## config.mk

```make
export PLATFORM = ihp-sg13g2
export DESIGN_NAME = c_joiner2_sync_flat
export DESIGN_NICKNAME = d
export VERILOG_FILES = /design/src/rtl/c_joiner2_pkg.sv /design/src/rtl/c_joiner2_if.sv /design/src/rtl/c_joiner2_sync_edge_tap.sv /design/src/rtl/c_joiner2_sync.sv /design/src/flat_wrapper.sv
export SDC_FILE = /design/constraint.sdc
export NUM_CORES = 1
export LEC_CHECK = 0
export ABC_AREA = 1
export BUFFER_PORTS_ARGS = -buffer_cell sg13g2_buf_2
export CAP_MARGIN = 5
export CORE_ASPECT_RATIO = 1.4
export CORE_MARGIN = 20
export CORE_UTILIZATION = 60
export CTS_BUF_LIST = sg13g2_buf_8
export DETAILED_ROUTE_END_ITERATION = 16
export PLACE_DENSITY_LB_ADDON = 0.25
export SLEW_MARGIN = 5
export SYNTH_ARGS = -nofsm -noshare
export SYNTH_HDL_FRONTEND = slang
export SYNTH_SLANG_ARGS = --single-unit
```

## constraint.sdc

```tcl
create_clock -name clk -period 1.62 [get_ports clk]
set_input_delay 0.243 -clock clk [delete_from_list [all_inputs] [get_ports clk]]
set_output_delay 0.243 -clock clk [all_outputs]
set_load 0.005 [all_outputs]
```

## src/rtl/c_joiner2_pkg.sv

```systemverilog
// Shared types and constants for the two-input drive/free joiner.
package c_joiner2_pkg;

    typedef enum logic {
        COLLECT = 1'b0,
        FIRE    = 1'b1
    } state_e;

    localparam int unsigned ERR_OVF0   = 0;
    localparam int unsigned ERR_OVF1   = 1;
    localparam int unsigned ERR_CREDIT = 2;
    localparam int unsigned ERR_W      = 3;
    localparam int unsigned WDOG_W     = 16;
    localparam int unsigned PCNT_W     = 4;

endpackage

```

## src/rtl/c_joiner2_if.sv

```systemverilog
// Handshake bundle between two upstreams, the joiner and one downstream.
// o_wdog exists only when JOIN2_WATCHDOG_EN is defined.
interface c_joiner2_if #(
    parameter int unsigned DATA_WIDTHI0 = 12,
    parameter int unsigned DATA_WIDTHI1 = 20
);
    import c_joiner2_pkg::*;

    localparam int unsigned DATA_WIDTHOUT = DATA_WIDTHI0 + DATA_WIDTHI1;

    logic                     i_drive0;
    logic [DATA_WIDTHI0-1:0]  i_data0;
    logic                     i_drive1;
    logic [DATA_WIDTHI1-1:0]  i_data1;
    logic                     i_freeNext;
    logic                     o_free0;
    logic                     o_free1;
    logic                     o_driveNext;
    logic [DATA_WIDTHOUT-1:0] o_data;
    logic [ERR_W-1:0]         o_err;
`ifdef JOIN2_WATCHDOG_EN
    logic                     o_wdog;
`endif

    // Joiner side
    modport slave (
        input  i_drive0, i_data0, i_drive1, i_data1, i_freeNext,
        output o_free0, o_free1, o_driveNext, o_data, o_err
`ifdef JOIN2_WATCHDOG_EN
        , output o_wdog
`endif
    );

    // Environment side (upstreams + downstream)
    modport master (
        output i_drive0, i_data0, i_drive1, i_data1, i_freeNext,
        input  o_free0, o_free1, o_driveNext, o_data, o_err
`ifdef JOIN2_WATCHDOG_EN
        , input o_wdog
`endif
    );

endinterface

```

## src/rtl/c_joiner2_sync_edge_tap.sv

```systemverilog
// Rising-level event detector; previous level resets high so a level held
// through reset release does not produce an event.
module sync_edge_tap (
    input  logic clk,
    input  logic rst,
    input  logic level_i,
    output logic rise_c_o
);

    logic prev_q;

    // Track the previous sampled level
    always_ff @(posedge clk) begin
        if (rst) begin
            prev_q <= 1'b1;
        end else begin
            prev_q <= level_i;
        end
    end

    assign rise_c_o = level_i & ~prev_q;

endmodule

```

## src/rtl/c_joiner2_sync.sv

```systemverilog
// Two-input joiner: collects one payload per upstream, fires one joined
// drive pulse downstream and frees both upstreams.
// Optional watchdog: define JOIN2_WATCHDOG_EN.
module c_joiner2_sync
    import c_joiner2_pkg::*;
#(
    parameter  int unsigned DATA_WIDTHI0  = 12,
    parameter  int unsigned DATA_WIDTHI1  = 20,
    parameter  int unsigned PULSE_W       = 2,
    parameter  int unsigned INIT_FREE     = 1,
    localparam int unsigned DATA_WIDTHOUT = DATA_WIDTHI0 + DATA_WIDTHI1
) (
    input  logic        clk,
    input  logic        rst,
    c_joiner2_if.slave  bus
);

    logic ev_drive0_c;
    logic ev_drive1_c;
    logic ev_free_c;
    logic fire_c;

    state_e                   state_q;
    logic [PCNT_W-1:0]        pcnt_q;
    logic                     pulse_q;
    logic [DATA_WIDTHOUT-1:0] data_q;
    logic [DATA_WIDTHI0-1:0]  slot0_q;
    logic [DATA_WIDTHI1-1:0]  slot1_q;
    logic                     full0_q;
    logic                     full1_q;
    logic                     credit_q;
    logic [ERR_W-1:0]         err_q;

    sync_edge_tap u_tap_drive0 (.clk(clk), .rst(rst), .level_i(bus.i_drive0),   .rise_c_o(ev_drive0_c));
    sync_edge_tap u_tap_drive1 (.clk(clk), .rst(rst), .level_i(bus.i_drive1),   .rise_c_o(ev_drive1_c));
    sync_edge_tap u_tap_free   (.clk(clk), .rst(rst), .level_i(bus.i_freeNext), .rise_c_o(ev_free_c));

    // A fresh freeNext event counts as credit at the same edge
    assign fire_c = (state_q == COLLECT) & full0_q & full1_q & (credit_q | ev_free_c);

    // Pulse FSM: one join per fire, pulses held PULSE_W cycles
    always_ff @(posedge clk) begin
        if (rst) begin
            state_q <= COLLECT;
            pcnt_q  <= '0;
            pulse_q <= 1'b0;
            data_q  <= '0;
        end else begin
            case (state_q)
                COLLECT: begin
                    if (fire_c) begin
                        state_q <= FIRE;
                        pulse_q <= 1'b1;
                        pcnt_q  <= PCNT_W'(PULSE_W - 1);
                        data_q  <= {slot1_q, slot0_q};
                    end
                end
                FIRE: begin
                    if (pcnt_q == '0) begin
                        state_q <= COLLECT;
                        pulse_q <= 1'b0;
                    end else begin
                        pcnt_q <= pcnt_q - PCNT_W'(1);
                    end
                end
                default: begin
                    state_q <= COLLECT;
                    pulse_q <= 1'b0;
                end
            endcase
        end
    end

    // Payload slots: capture only into an empty slot, clear on fire
    always_ff @(posedge clk) begin
        if (rst) begin
            slot0_q <= '0;
            slot1_q <= '0;
            full0_q <= 1'b0;
            full1_q <= 1'b0;
        end else if (fire_c) begin
            full0_q <= 1'b0;
            full1_q <= 1'b0;
        end else begin
            if (ev_drive0_c && !full0_q) begin
                slot0_q <= bus.i_data0;
                full0_q <= 1'b1;
            end
            if (ev_drive1_c && !full1_q) begin
                slot1_q <= bus.i_data1;
                full1_q <= 1'b1;
            end
        end
    end

    // Downstream credit: set by freeNext, consumed by fire
    always_ff @(posedge clk) begin
        if (rst) begin
            credit_q <= (INIT_FREE != 0);
        end else if (fire_c) begin
            credit_q <= 1'b0;
        end else if (ev_free_c) begin
            credit_q <= 1'b1;
        end
    end

    // Sticky protocol errors; a full slot is also full on its fire edge
    always_ff @(posedge clk) begin
        if (rst) begin
            err_q <= '0;
        end else begin
            if (ev_drive0_c && full0_q) err_q[ERR_OVF0]   <= 1'b1;
            if (ev_drive1_c && full1_q) err_q[ERR_OVF1]   <= 1'b1;
            if (ev_free_c && credit_q)  err_q[ERR_CREDIT] <= 1'b1;
        end
    end

    assign bus.o_driveNext = pulse_q;
    assign bus.o_free0     = pulse_q;
    assign bus.o_free1     = pulse_q;
    assign bus.o_data      = data_q;
    assign bus.o_err       = err_q;

`ifdef JOIN2_WATCHDOG_EN
    logic [WDOG_W-1:0] wcnt_q;
    logic [WDOG_W-1:0] wcnt_d;
    logic              wdog_q;

    // Count cycles spent with both slots full but no downstream credit
    always_comb begin
        wcnt_d = wcnt_q;
        if (fire_c) begin
            wcnt_d = '0;
        end else if (full0_q && full1_q && !credit_q && (wcnt_q != '1)) begin
            wcnt_d = wcnt_q + WDOG_W'(1);
        end
    end

    // Watchdog counter and sticky flag
    always_ff @(posedge clk) begin
        if (rst) begin
            wcnt_q <= '0;
            wdog_q <= 1'b0;
        end else begin
            wcnt_q <= wcnt_d;
            if (wcnt_d == '1) wdog_q <= 1'b1;
        end
    end

    assign bus.o_wdog = wdog_q;
`endif

endmodule
```

## src/flat_wrapper.sv

```systemverilog
// flat-port wrapper written by rule: the top's interface ports become plain ports
module c_joiner2_sync_flat import c_joiner2_pkg::*;
#(
    parameter  int unsigned DATA_WIDTHI0  = 12,
    parameter  int unsigned DATA_WIDTHI1  = 20,
    parameter  int unsigned PULSE_W       = 2,
    parameter  int unsigned INIT_FREE     = 1,
    localparam int unsigned DATA_WIDTHOUT = DATA_WIDTHI0 + DATA_WIDTHI1
)
  (clk, rst, bus_i_drive0, bus_i_data0, bus_i_drive1, bus_i_data1, bus_i_freeNext, bus_o_free0, bus_o_free1, bus_o_driveNext, bus_o_data, bus_o_err);
  c_joiner2_if #(.DATA_WIDTHI0(DATA_WIDTHI0), .DATA_WIDTHI1(DATA_WIDTHI1)) bus_i ();
  input  logic clk;
  input  logic rst;
  input wire logic [$bits(bus_i.i_drive0)-1:0] bus_i_drive0;
  input wire logic [$bits(bus_i.i_data0)-1:0] bus_i_data0;
  input wire logic [$bits(bus_i.i_drive1)-1:0] bus_i_drive1;
  input wire logic [$bits(bus_i.i_data1)-1:0] bus_i_data1;
  input wire logic [$bits(bus_i.i_freeNext)-1:0] bus_i_freeNext;
  output wire logic [$bits(bus_i.o_free0)-1:0] bus_o_free0;
  output wire logic [$bits(bus_i.o_free1)-1:0] bus_o_free1;
  output wire logic [$bits(bus_i.o_driveNext)-1:0] bus_o_driveNext;
  output wire logic [$bits(bus_i.o_data)-1:0] bus_o_data;
  output wire logic [$bits(bus_i.o_err)-1:0] bus_o_err;
  assign bus_i.i_drive0 = bus_i_drive0;
  assign bus_i.i_data0 = bus_i_data0;
  assign bus_i.i_drive1 = bus_i_drive1;
  assign bus_i.i_data1 = bus_i_data1;
  assign bus_i.i_freeNext = bus_i_freeNext;
  assign bus_o_free0 = bus_i.o_free0;
  assign bus_o_free1 = bus_i.o_free1;
  assign bus_o_driveNext = bus_i.o_driveNext;
  assign bus_o_data = bus_i.o_data;
  assign bus_o_err = bus_i.o_err;
  c_joiner2_sync #(.DATA_WIDTHI0(DATA_WIDTHI0), .DATA_WIDTHI1(DATA_WIDTHI1), .PULSE_W(PULSE_W), .INIT_FREE(INIT_FREE)) u_core (.clk(clk), .rst(rst), .bus(bus_i));
endmodule
```

==> impl_metrics.toml, run 1 <==
[outcome]
status = "finished, violations left"
violations = "fanout limit"

[global_routing]
globalRoutemetal4Util_pct = 0
grt_first_pass_wirelength_um = 17600
grt.total_usage_pct = 7.92
grt_pass1_vias = 2665
overflow = 0
gr-usage-metal3_pct = 10.6
use_metal2_pct = 22.5
top_usage_layer = "Metal2"
grt_antenna_before_repair = 0
grt_max_degree = 17

[clock_network]
numCtsBuffers = 17
ctsResizeCount = 0
postCtsSetupRepairBufs = 0
hold_buffers = 0
clock-sinks = 79
clk_latency_ps = 220
cts_tree = "done"
htreeDepth = 4
cts_root_buf = "buf_8"
clk_pin_slew_ps = 30
clk_path_buf_depth = 2

[setup_path]
timing_worst_setup_path_type = "register to register"
critPathMaxStageDelay_ps = 210
rrSetupSlack_ps = 440
crit_path_frequent_cell = "buf_1"
r2r_cells = 7
r2r-start = "u_core.full0_q"
reg2reg_to = "u_core.bus.o_data[6]"
cp-end-kind = "register"
crit_slowest_cell = "dfrbpq_1"
cp-start-kind = "register"
crit_chain = "inv_2 -> nor3_2 -> nand2_2 -> buf_1 -> buf_1 -> o21ai_1 -> a21oi_2"
critPathMaxFanout = 7
cp_data_arrival_time_ps = 1290
cp.required_ps = 1720

[timing]
fin_tns_setup_ps = 0
drv_fanout = 1
relSlewSlack_pct = 90.4
period_needed_ps = 1180
fin_skew_ps = 4.40
rsz0062_at_grt = "no"
fmax_ghz = 0.844
worst_pin_slew_ps = 240
finalCritPeriodShare_pct = 73.1
setup_viol = 0
hold_violations = 0
drv_slew = 0

[synth]
syn_inst = 356
yosysUniqueCellTypes = 24
synth_seq_cells = 79
syn_area_um2 = 6370
syn_avg_cell_area_um2 = 17.9
ys_seq_area_share_pct = 60.7
yosysWarningCount = 1

[pwr]
vdd_drop_max_mv = 4.48
p_leak_nw = 192
p_per_area_nw_per_um2 = 525

[min_path]
hold_depth = 2
whs_endpoint = "u_core.bus.o_err[2]"
worstHoldStart = "rst"
hold_class = "input pin to register"

[finish]
most-common-layout-cells = "79 x dfrbpq_1, 79 x tiehi, 78 x inv_1"
finish.instance_area_um2 = 7890
drive_gt1_share_pct = 22.6
num-nets-final = 574
seq_area_um2 = 3870
fill_cells = 451
diodes = 0
area_growth_pct = 23.7
multiInputGateArea_um2 = 1680

[floorplan]
die_h_um = 162
floorplan.initialDensity_pct = 62.6
io_pins = 75
rows = 31
die_w_um = 127
die_area_um2 = 20600
core-area_um2 = 10200
tap_cells = 0

[place]
place_hpwl_um = 9040
dpl_cell_area_um2 = 7480
place_congestion = 0.522
portBuffers = 74

[detailed_routing]
firstDrtPassIters = 4
drt_iter0_markers = 155
wl_per_cell_um = 20.7
drc = 0
avgViaCountPerCell = 4.94
ant_nets = 0
vias = 2649
routed_wl_um = 11100

[run]
maxCapViolCount = 0
-- power by group --
| part | internal (W) | total (W) | switching [W] |
|---|---|---|---|
| Clock | 0.000764 | 0.00124 | 0.000477 |
| Combinational | 0.0000645 | 0.000175 | 0.000110 |
| Sequential | 0.00271 | 0.00273 | 0.0000197 |
| Total | 0.00354 | 0.00414 | 0.000608 |
-- cell type report --
cell class | count | share of cell area, %
multi-input combinational | 173 | 21.3
clock inverter | 1 | 0.0690
tie | 79 | 7.27
sequential | 79 | 49.1
inverter | 79 | 5.50
clock buffer | 17 | 5.09
timing repair buffer | 108 | 11.7
-- metal layers --
layer / vias up / share of wire, % / wire length, um
Metal1: 1483 / - / -
Metal2: 1114 / 59 / 6530
Metal3: 52 / 38 / 4230
Metal4: 0 / 3.1 / 347
Metal5: - / 0 / 0
-- metrics by stage --
stage / cells / utilization (%) / hold WS, ps / total power (W) / setup slack (ps)
6_report: 536 / 77.5 / 169 / 0.00414 / 436
5_1_grt: 536 / 77.5 / 150 / 0.00427 / 326
4_1_cts: 536 / 77.5 / 154 / 0.00417 / 446
3_5_place_dp: 518 / 73.5 / 275 / 0.00292 / 365
3_3_place_gp: 518 / 73.5 / 265 / 0.00291 / 411
2_1_floorplan: 434 / - / 254 / 0.00285 / 736
-- worst max path at each step --
stage | from | to | slack [ps] | cells after the start
2_1_floorplan | bus_i_freeNext | u_core.bus.o_data[0] | 740 | 7
3_3_place_gp | bus_i_drive1 | u_core.slot1_q[19] | 410 | 8
3_5_place_dp | bus_i_freeNext | u_core.bus.o_data[6] | 370 | 8
4_1_cts | u_core.full0_q | u_core.bus.o_data[6] | 450 | 7
5_1_grt | u_core.full1_q | u_core.bus.o_data[19] | 330 | 7
6_report | u_core.full0_q | u_core.bus.o_data[6] | 440 | 7
-- cell families (layout without fill, tap and decap cells) --
logic type | count (synthesis) | in the layout | share of synthesized area [%]
xor gates and xnor gates | 1 | 1 | 0.228
DFF | 79 | 79 | 60.7
buffers and inverters | 103 | 205 | 12.8
and+or+nand+nor | 31 | 31 | 4.33
AOI/OAI and AO/OA | 141 | 141 | 21.8
other | 1 | 79 | 0.114
-- cell usage after synthesis (all sizes together) --
cell type	instances	share of area, %
nor2b	2	0.34
o21ai	68	9.7
a21o	1	0.20
nor2	6	0.74
nand2	17	2.2
inv	79	6.8
nor3	1	0.26
buf	24	6.0
nand3b	2	0.40
nand3	2	0.28
dfrbpq	79	61
nand2b	1	0.14
a21oi	72	12
xnor2	1	0.23
tiehi	1	0.11
-- worst max-delay path: cells and delay by family, from the launching register on --
kind | cells | cell delay, ps
AOI/OAI and AO/OA | 2 | 200
buffers and inverters | 3 | 410
and+or+nand+nor | 2 | 240
DFF | 1 | 210
-- sequential cells by signal, summed over array words and instances, names as in the netlist --
signal	flops
u_core.u_tap_drive1.prev_q	1
u_core.u_tap_free.prev_q	1
u_core.bus.o_driveNext	1
u_core.slot0_q	12
u_core.state_q	1
u_core.bus.o_err	3
u_core.slot1_q	20
u_core.pcnt_q	4
u_core.credit_q	1
u_core.u_tap_drive0.prev_q	1
u_core.full1_q	1
u_core.bus.o_data	32
u_core.full0_q	1
Power figures use the tool's default switching activity.
==> run 2, diff against run 1 <==
--- a/config.mk
+++ b/config.mk
@@ -10,7 +10,7 @@
 export CAP_MARGIN = 5
 export CORE_ASPECT_RATIO = 1.4
 export CORE_MARGIN = 20
-export CORE_UTILIZATION = 60
+export CORE_UTILIZATION = 56
 export CTS_BUF_LIST = sg13g2_buf_8
 export DETAILED_ROUTE_END_ITERATION = 16
 export PLACE_DENSITY_LB_ADDON = 0.25
==> constraint.sdc (replaced) <==
create_clock -name clk -period 1.1 [get_ports clk]
set_input_delay 0.165 -clock clk [delete_from_list [all_inputs] [get_ports clk]]
set_output_delay 0.165 -clock clk [all_outputs]
set_load 0.005 [all_outputs]
==> run 2 against run 1 <==
The run still ends with fanout limit unresolved. Maximum frequency increased by 18%. Cell count grew 0.93%. Largest cell class unchanged. Clock power is 47% higher. Cell area is 2.0% higher. Critical path type unchanged. Sequential cell count stayed put.
==> impl_metrics.toml, run 2 (same netlist as run 1, synthesis figures left out) <==
[outcome]
status = "finished, violations left"
violations = "fanout limit"

[clock_network]
clk_latency_ps = 230
clk_path_buf_depth = 2
numCtsBuffers = 17
htreeDepth = 4
clock-sinks = 79
clk_pin_slew_ps = 30
cts_root_buf = "buf_8"
cts_tree = "done"

[setup_path]
cp.required_ps = 1210
cp-end-kind = "register"
timing_worst_setup_path_type = "register to register"
cp-start-kind = "register"
cp_data_arrival_time_ps = 1110
critPathMaxFanout = 7

[finish]
drive_gt1_share_pct = 25.7
largest_reg_flops = 32
most-common-layout-cells = "84 x buf_2, 79 x dfrbpq_1, 79 x tiehi"
final_common_cell = "buf_2"
num-nets-final = 579
diodes = 0
final_core_util_pct = 74.0
final_cells = 541
fill_cells = 511
area_growth_pct = 26.1

[pwr]
p_per_area_nw_per_um2 = 760
vdd_drop_max_mv = 15.4
power_switching_w = 0.000883
internal_power_w = 0.00522
clockPowerShare_pct = 29.8
p_leak_nw = 225
combPwrFrac_pct = 4.5
power_switching_share_pct = 14.5
seqPwrFrac_pct = 65.8

[detailed_routing]
firstDrtPassIters = 4
vias = 2591
wl_per_cell_um = 19.6
drt_iter0_markers = 123
ant_nets = 0
routed_wl_um = 10600
drc = 0
avgViaCountPerCell = 4.79

[timing]
drv_fanout = 1
fin_tns_setup_ps = 0
worst_pin_slew_ps = 172
period_needed_ps = 1000
rsz0062_at_grt = "no"
setup_viol = 0
fmax_ghz = 0.996
fin_skew_ps = 4.93
relSlewSlack_pct = 93.1
drv_slew = 0
hold_violations = 0
finalCritPeriodShare_pct = 91.3

[floorplan]
rows = 32
die_w_um = 130
io_pins = 75
die_area_um2 = 21600
floorplan.initialDensity_pct = 58.7
core-area_um2 = 10900
die_h_um = 166
tap_cells = 0

[global_routing]
grt.total_usage_pct = 6.96
grt_pass1_vias = 2664
overflow = 0
grt_first_pass_wirelength_um = 16300
grt_antenna_before_repair = 0
grt_max_degree = 17

[min_path]
hold_class = "input pin to register"

[place]
placed_cells = 523
portBuffers = 74
place_congestion = 0.524
place_hpwl_um = 8520

[run]
maxCapViolCount = 0
## run 2: cell types whose count changed in the layout (fill, tap and decap cells not counted)
| cell | before | now |
|---|---|---|
| buf_1 | 33 | 20 |
| buf_2 | 75 | 84 |
| buf_4 | 0 | 5 |
| buf_8 | 17 | 21 |
## run 2: what timing repair did
| action | 4_1_cts | 5_1_grt |
|---|---|---|
| setup buffers | 0 | 0 |
| endpoints found under the setup margin | 0 | 5 |
| hold buffers | 0 | 0 |
| hold endpoints to repair | 0 | 0 |
| resized for setup | 0 | 4 |
## run 2: layer usage
layer	vias up	routed length, um	GRT usage [%]
Metal1	1498	-	-
Metal2	1074	6260	19.2
Metal5	-	0	0
Metal3	19	4160	9.90
Metal4	0	162	0
## run 2: power by group through the flow
| stage | Clock, W | Combinational, W | Sequential (W) |
|---|---|---|---|
| floorplan | 0 | 0.000161 | 0.00404 |
| global placement | 0 | 0.000258 | 0.00405 |
| detailed placement | 0 | 0.000266 | 0.00405 |
| CTS | 0.00186 | 0.000269 | 0.00402 |
| global route | 0.00196 | 0.000309 | 0.00402 |
| finish | 0.00182 | 0.000272 | 0.00402 |
## run 2: area by class of cell
| class | instances | area (um^2) | area share, % |
|---|---|---|---|
| clock inverters | 1 | 5.44 | 0.0677 |
| repair buffers | 113 | 1070 | 13.4 |
| tie cells | 79 | 573 | 7.13 |
| flip-flops and latches | 79 | 3870 | 48.1 |
| inverters | 79 | 434 | 5.39 |
| multi-input cells | 173 | 1680 | 20.9 |
| clock buffers | 17 | 401 | 4.99 |
## run 2: path summary, 6_finish.rpt
kind,startpoint,end,slack (ps),cells past startpoint
worst max register to register,u_core.full1_q,u_core.bus.o_data[3],100,7
worst max-delay path,u_core.full1_q,u_core.bus.o_data[3],100,7
worst min-delay path,rst,u_core.bus.o_err[2],90,2
worst min register to register,u_core.bus.o_data[23],u_core.bus.o_data[23],280,2
## run 2: per-stage QoR
stage,hold WS (ps),total power (W),instance area [um^2],setup WS (ps)
finish,92.5,0.00611,8040,96.0
global route,88.3,0.00629,8040,6.25
CTS,86.0,0.00615,8030,52.7
detailed placement,275,0.00432,7620,38.4
global placement,265,0.00431,7620,85.9
floorplan,218,0.00420,6940,274
## run 2: worst max-delay path, stage by stage (launching register included)
cell,delay (ps)
dfrbpq_1,190
inv_1,80
nor3_2,100
nand2_2,90
buf_4,110
buf_1,130
o21ai_1,130
a21oi_2,50
==> run 3, diff against run 2 <==
--- a/config.mk
+++ b/config.mk
@@ -10,7 +10,7 @@
 export CAP_MARGIN = 5
 export CORE_ASPECT_RATIO = 1.4
 export CORE_MARGIN = 20
-export CORE_UTILIZATION = 56
+export CORE_UTILIZATION = 51
 export CTS_BUF_LIST = sg13g2_buf_8
 export DETAILED_ROUTE_END_ITERATION = 16
 export PLACE_DENSITY_LB_ADDON = 0.25
==> constraint.sdc (replaced) <==
create_clock -name clk -period 0.91 [get_ports clk]
set_input_delay 0.1365 -clock clk [delete_from_list [all_inputs] [get_ports clk]]
set_output_delay 0.1365 -clock clk [all_outputs]
set_load 0.005 [all_outputs]
==> run 3 against run 2 <==
First-iteration DRC count increased by 1.6%. Global-route usage about the same. Wire length increased by 6.7%. Maximum frequency increased by 2.5%. Worst hold slack improved by 5.4 ps. Clock power increased by 21%. Clock skew increased by 1.5 ps. Highest routed layer unchanged. Non-clock buffer count increased by 27. Die area increased by 7.1%. Count of clock-buffer cells in the layout unchanged. The flow finishes with violations (fanout limit, setup timing).
==> impl_metrics.toml, run 3 (same netlist as run 1, synthesis figures left out) <==
[outcome]
status = "finished, violations left"
violations = "fanout limit, setup timing"

[global_routing]
overflow = 0
grt.total_usage_pct = 6.98
grt_max_degree = 17
grt_antenna_before_repair = 0
grt_pass1_vias = 2791
grt_first_pass_wirelength_um = 17400

[pwr]
seqPwrFrac_pct = 65.3
clockPowerShare_pct = 29.7
total_power_w = 0.00743
power_switching_share_pct = 14.7
p_leak_nw = 275
combPwrFrac_pct = 5.0
internal_power_w = 0.00634
vdd_drop_max_mv = 5.20
power_switching_w = 0.00109
p_per_area_nw_per_um2 = 863

[setup_path]
rrSetupSlack_ps = -70
cp_data_arrival_time_ps = 1080
crit_chain = "inv_2 -> nor3_2 -> nand2_2 -> buf_8 -> buf_8 -> o21ai_1 -> a21oi_2"
cp.required_ps = 1010
crit_path_frequent_cell = "buf_8"
cp-end-kind = "register"
r2r_cells = 7
cp-start-kind = "register"
critPathMaxFanout = 8
reg2reg_to = "u_core.bus.o_data[30]"
crit_slowest_cell = "dfrbpq_1"
r2r-start = "u_core.full0_q"
critPathMaxStageDelay_ps = 190
timing_worst_setup_path_type = "register to register"

[timing]
fmax_ghz = 1.02
relSlewSlack_pct = 93.9
drv_slew = 0
fin_tns_setup_ps = -906
setup_viol = 37
period_needed_ps = 980
fin_ws_ps = -70.0
rsz0062_at_grt = "yes"
drv_fanout = 1
finalCritPeriodShare_pct = 108
hold_violations = 0
fin_skew_ps = 6.46
worst_pin_slew_ps = 152

[min_path]
whs_endpoint = "u_core.u_tap_drive1.prev_q"
hold_class = "input pin to register"
worstHoldStart = "bus_i_drive1"
hold_depth = 3

[place]
place_hpwl_um = 8750
portBuffers = 74
place_congestion = 0.514

[run]
maxCapViolCount = 0

[finish]
final_common_cell = "buf_2"
seq_area_um2 = 3870
final_core_util_pct = 71.2
multiInputGateArea_um2 = 1700
area_growth_pct = 35.1
largest_reg_flops = 32
most-common-layout-cells = "86 x buf_2, 79 x dfrbpq_1, 79 x tiehi"
fill_cells = 573
num-nets-final = 606
drive_gt1_share_pct = 28.5
diodes = 0

[floorplan]
tap_cells = 0
io_pins = 75
core-area_um2 = 12100
die_area_um2 = 23200
rows = 34
floorplan.initialDensity_pct = 52.7
die_w_um = 134
die_h_um = 172

[detailed_routing]
drt_iter0_markers = 125
vias = 2781
drc = 0
avgViaCountPerCell = 4.90
wl_per_cell_um = 19.9
firstDrtPassIters = 4
routed_wl_um = 11300
ant_nets = 0

[clock_network]
clock-sinks = 79
numCtsBuffers = 17
clk_latency_ps = 230
clk_path_buf_depth = 2
htreeDepth = 4
clk_pin_slew_ps = 30
cts_tree = "done"
cts_root_buf = "buf_8"
[run 3: cell types whose count changed in the layout (fill, tap and decap cells not counted), sizes merged]
cell | before | now
buf | 130 | 157
[run 3: worst max-delay path by stage]
stage                                        start                     to  slack (ps)  cells after the start
after floorplan                     u_core.full0_q   u_core.bus.o_data[0]          80                      7
after global placement              bus_i_freeNext  u_core.bus.o_data[30]         -30                      8
after detailed placement            bus_i_freeNext  u_core.bus.o_data[30]         -50                      8
after CTS                           u_core.full1_q  u_core.bus.o_data[30]         -20                      7
after global routing      u_core.u_tap_free.prev_q   u_core.bus.o_data[0]        -130                      6
final                               u_core.full0_q  u_core.bus.o_data[30]         -70                      7
[run 3: layout make-up]
class,count,share of cell area (%)
Clock buffer,17,4.66
Clock inverter,1,0.0632
Multi-Input combinational cell,173,19.8
Inverter,79,5.08
Timing Repair Buffer,140,18.8
Tie cell,79,6.66
Sequential cell,79,45.0
[run 3: metal layers]
metal / up-vias / GRT usage, % / wire [um]
Metal5: - / 0 / 0
Metal4: 0 / 0 / 183
Metal3: 42 / 9.60 / 4180
Metal2: 1186 / 19.6 / 6920
Metal1: 1553 / - / -
[run 3: power by group through the flow]
stage          Sequential, W  Clock, W  Combinational [W]
2_1_floorplan        0.00489         0           0.000194
3_3_place_gp         0.00489         0           0.000332
3_5_place_dp         0.00490         0           0.000341
4_1_cts              0.00485   0.00226           0.000354
5_1_grt              0.00486   0.00239           0.000415
6_report             0.00486   0.00221           0.000369
[run 3: timing repair]
action | 4_1_cts | 5_1_grt
resized for setup | 16 | 17
setup endpoints to repair | 21 | 45
pin swaps | 7 | 14
hold buffers | 0 | 0
setup buffers | 10 | 5
[run 3: metrics by stage]
step / hold slack [ps] / cells / setup WS (ps) / cell area [um^2]
floorplan: 189 / 434 / 83.8 / 6940
global placement: 265 / 537 / -32.9 / 7830
detailed placement: 275 / 537 / -50.4 / 7830
CTS: 79.5 / 565 / -24.0 / 8470
global route: 84.8 / 568 / -132 / 8610
finish: 97.9 / 568 / -70.0 / 8610
[run 3: worst max-delay path: cells and delay by family (launching register included)]
family | cells | cell delay, ps
buf+inv | 3 | 250
simple gates | 2 | 230
flops | 1 | 190
compound gates | 2 | 180
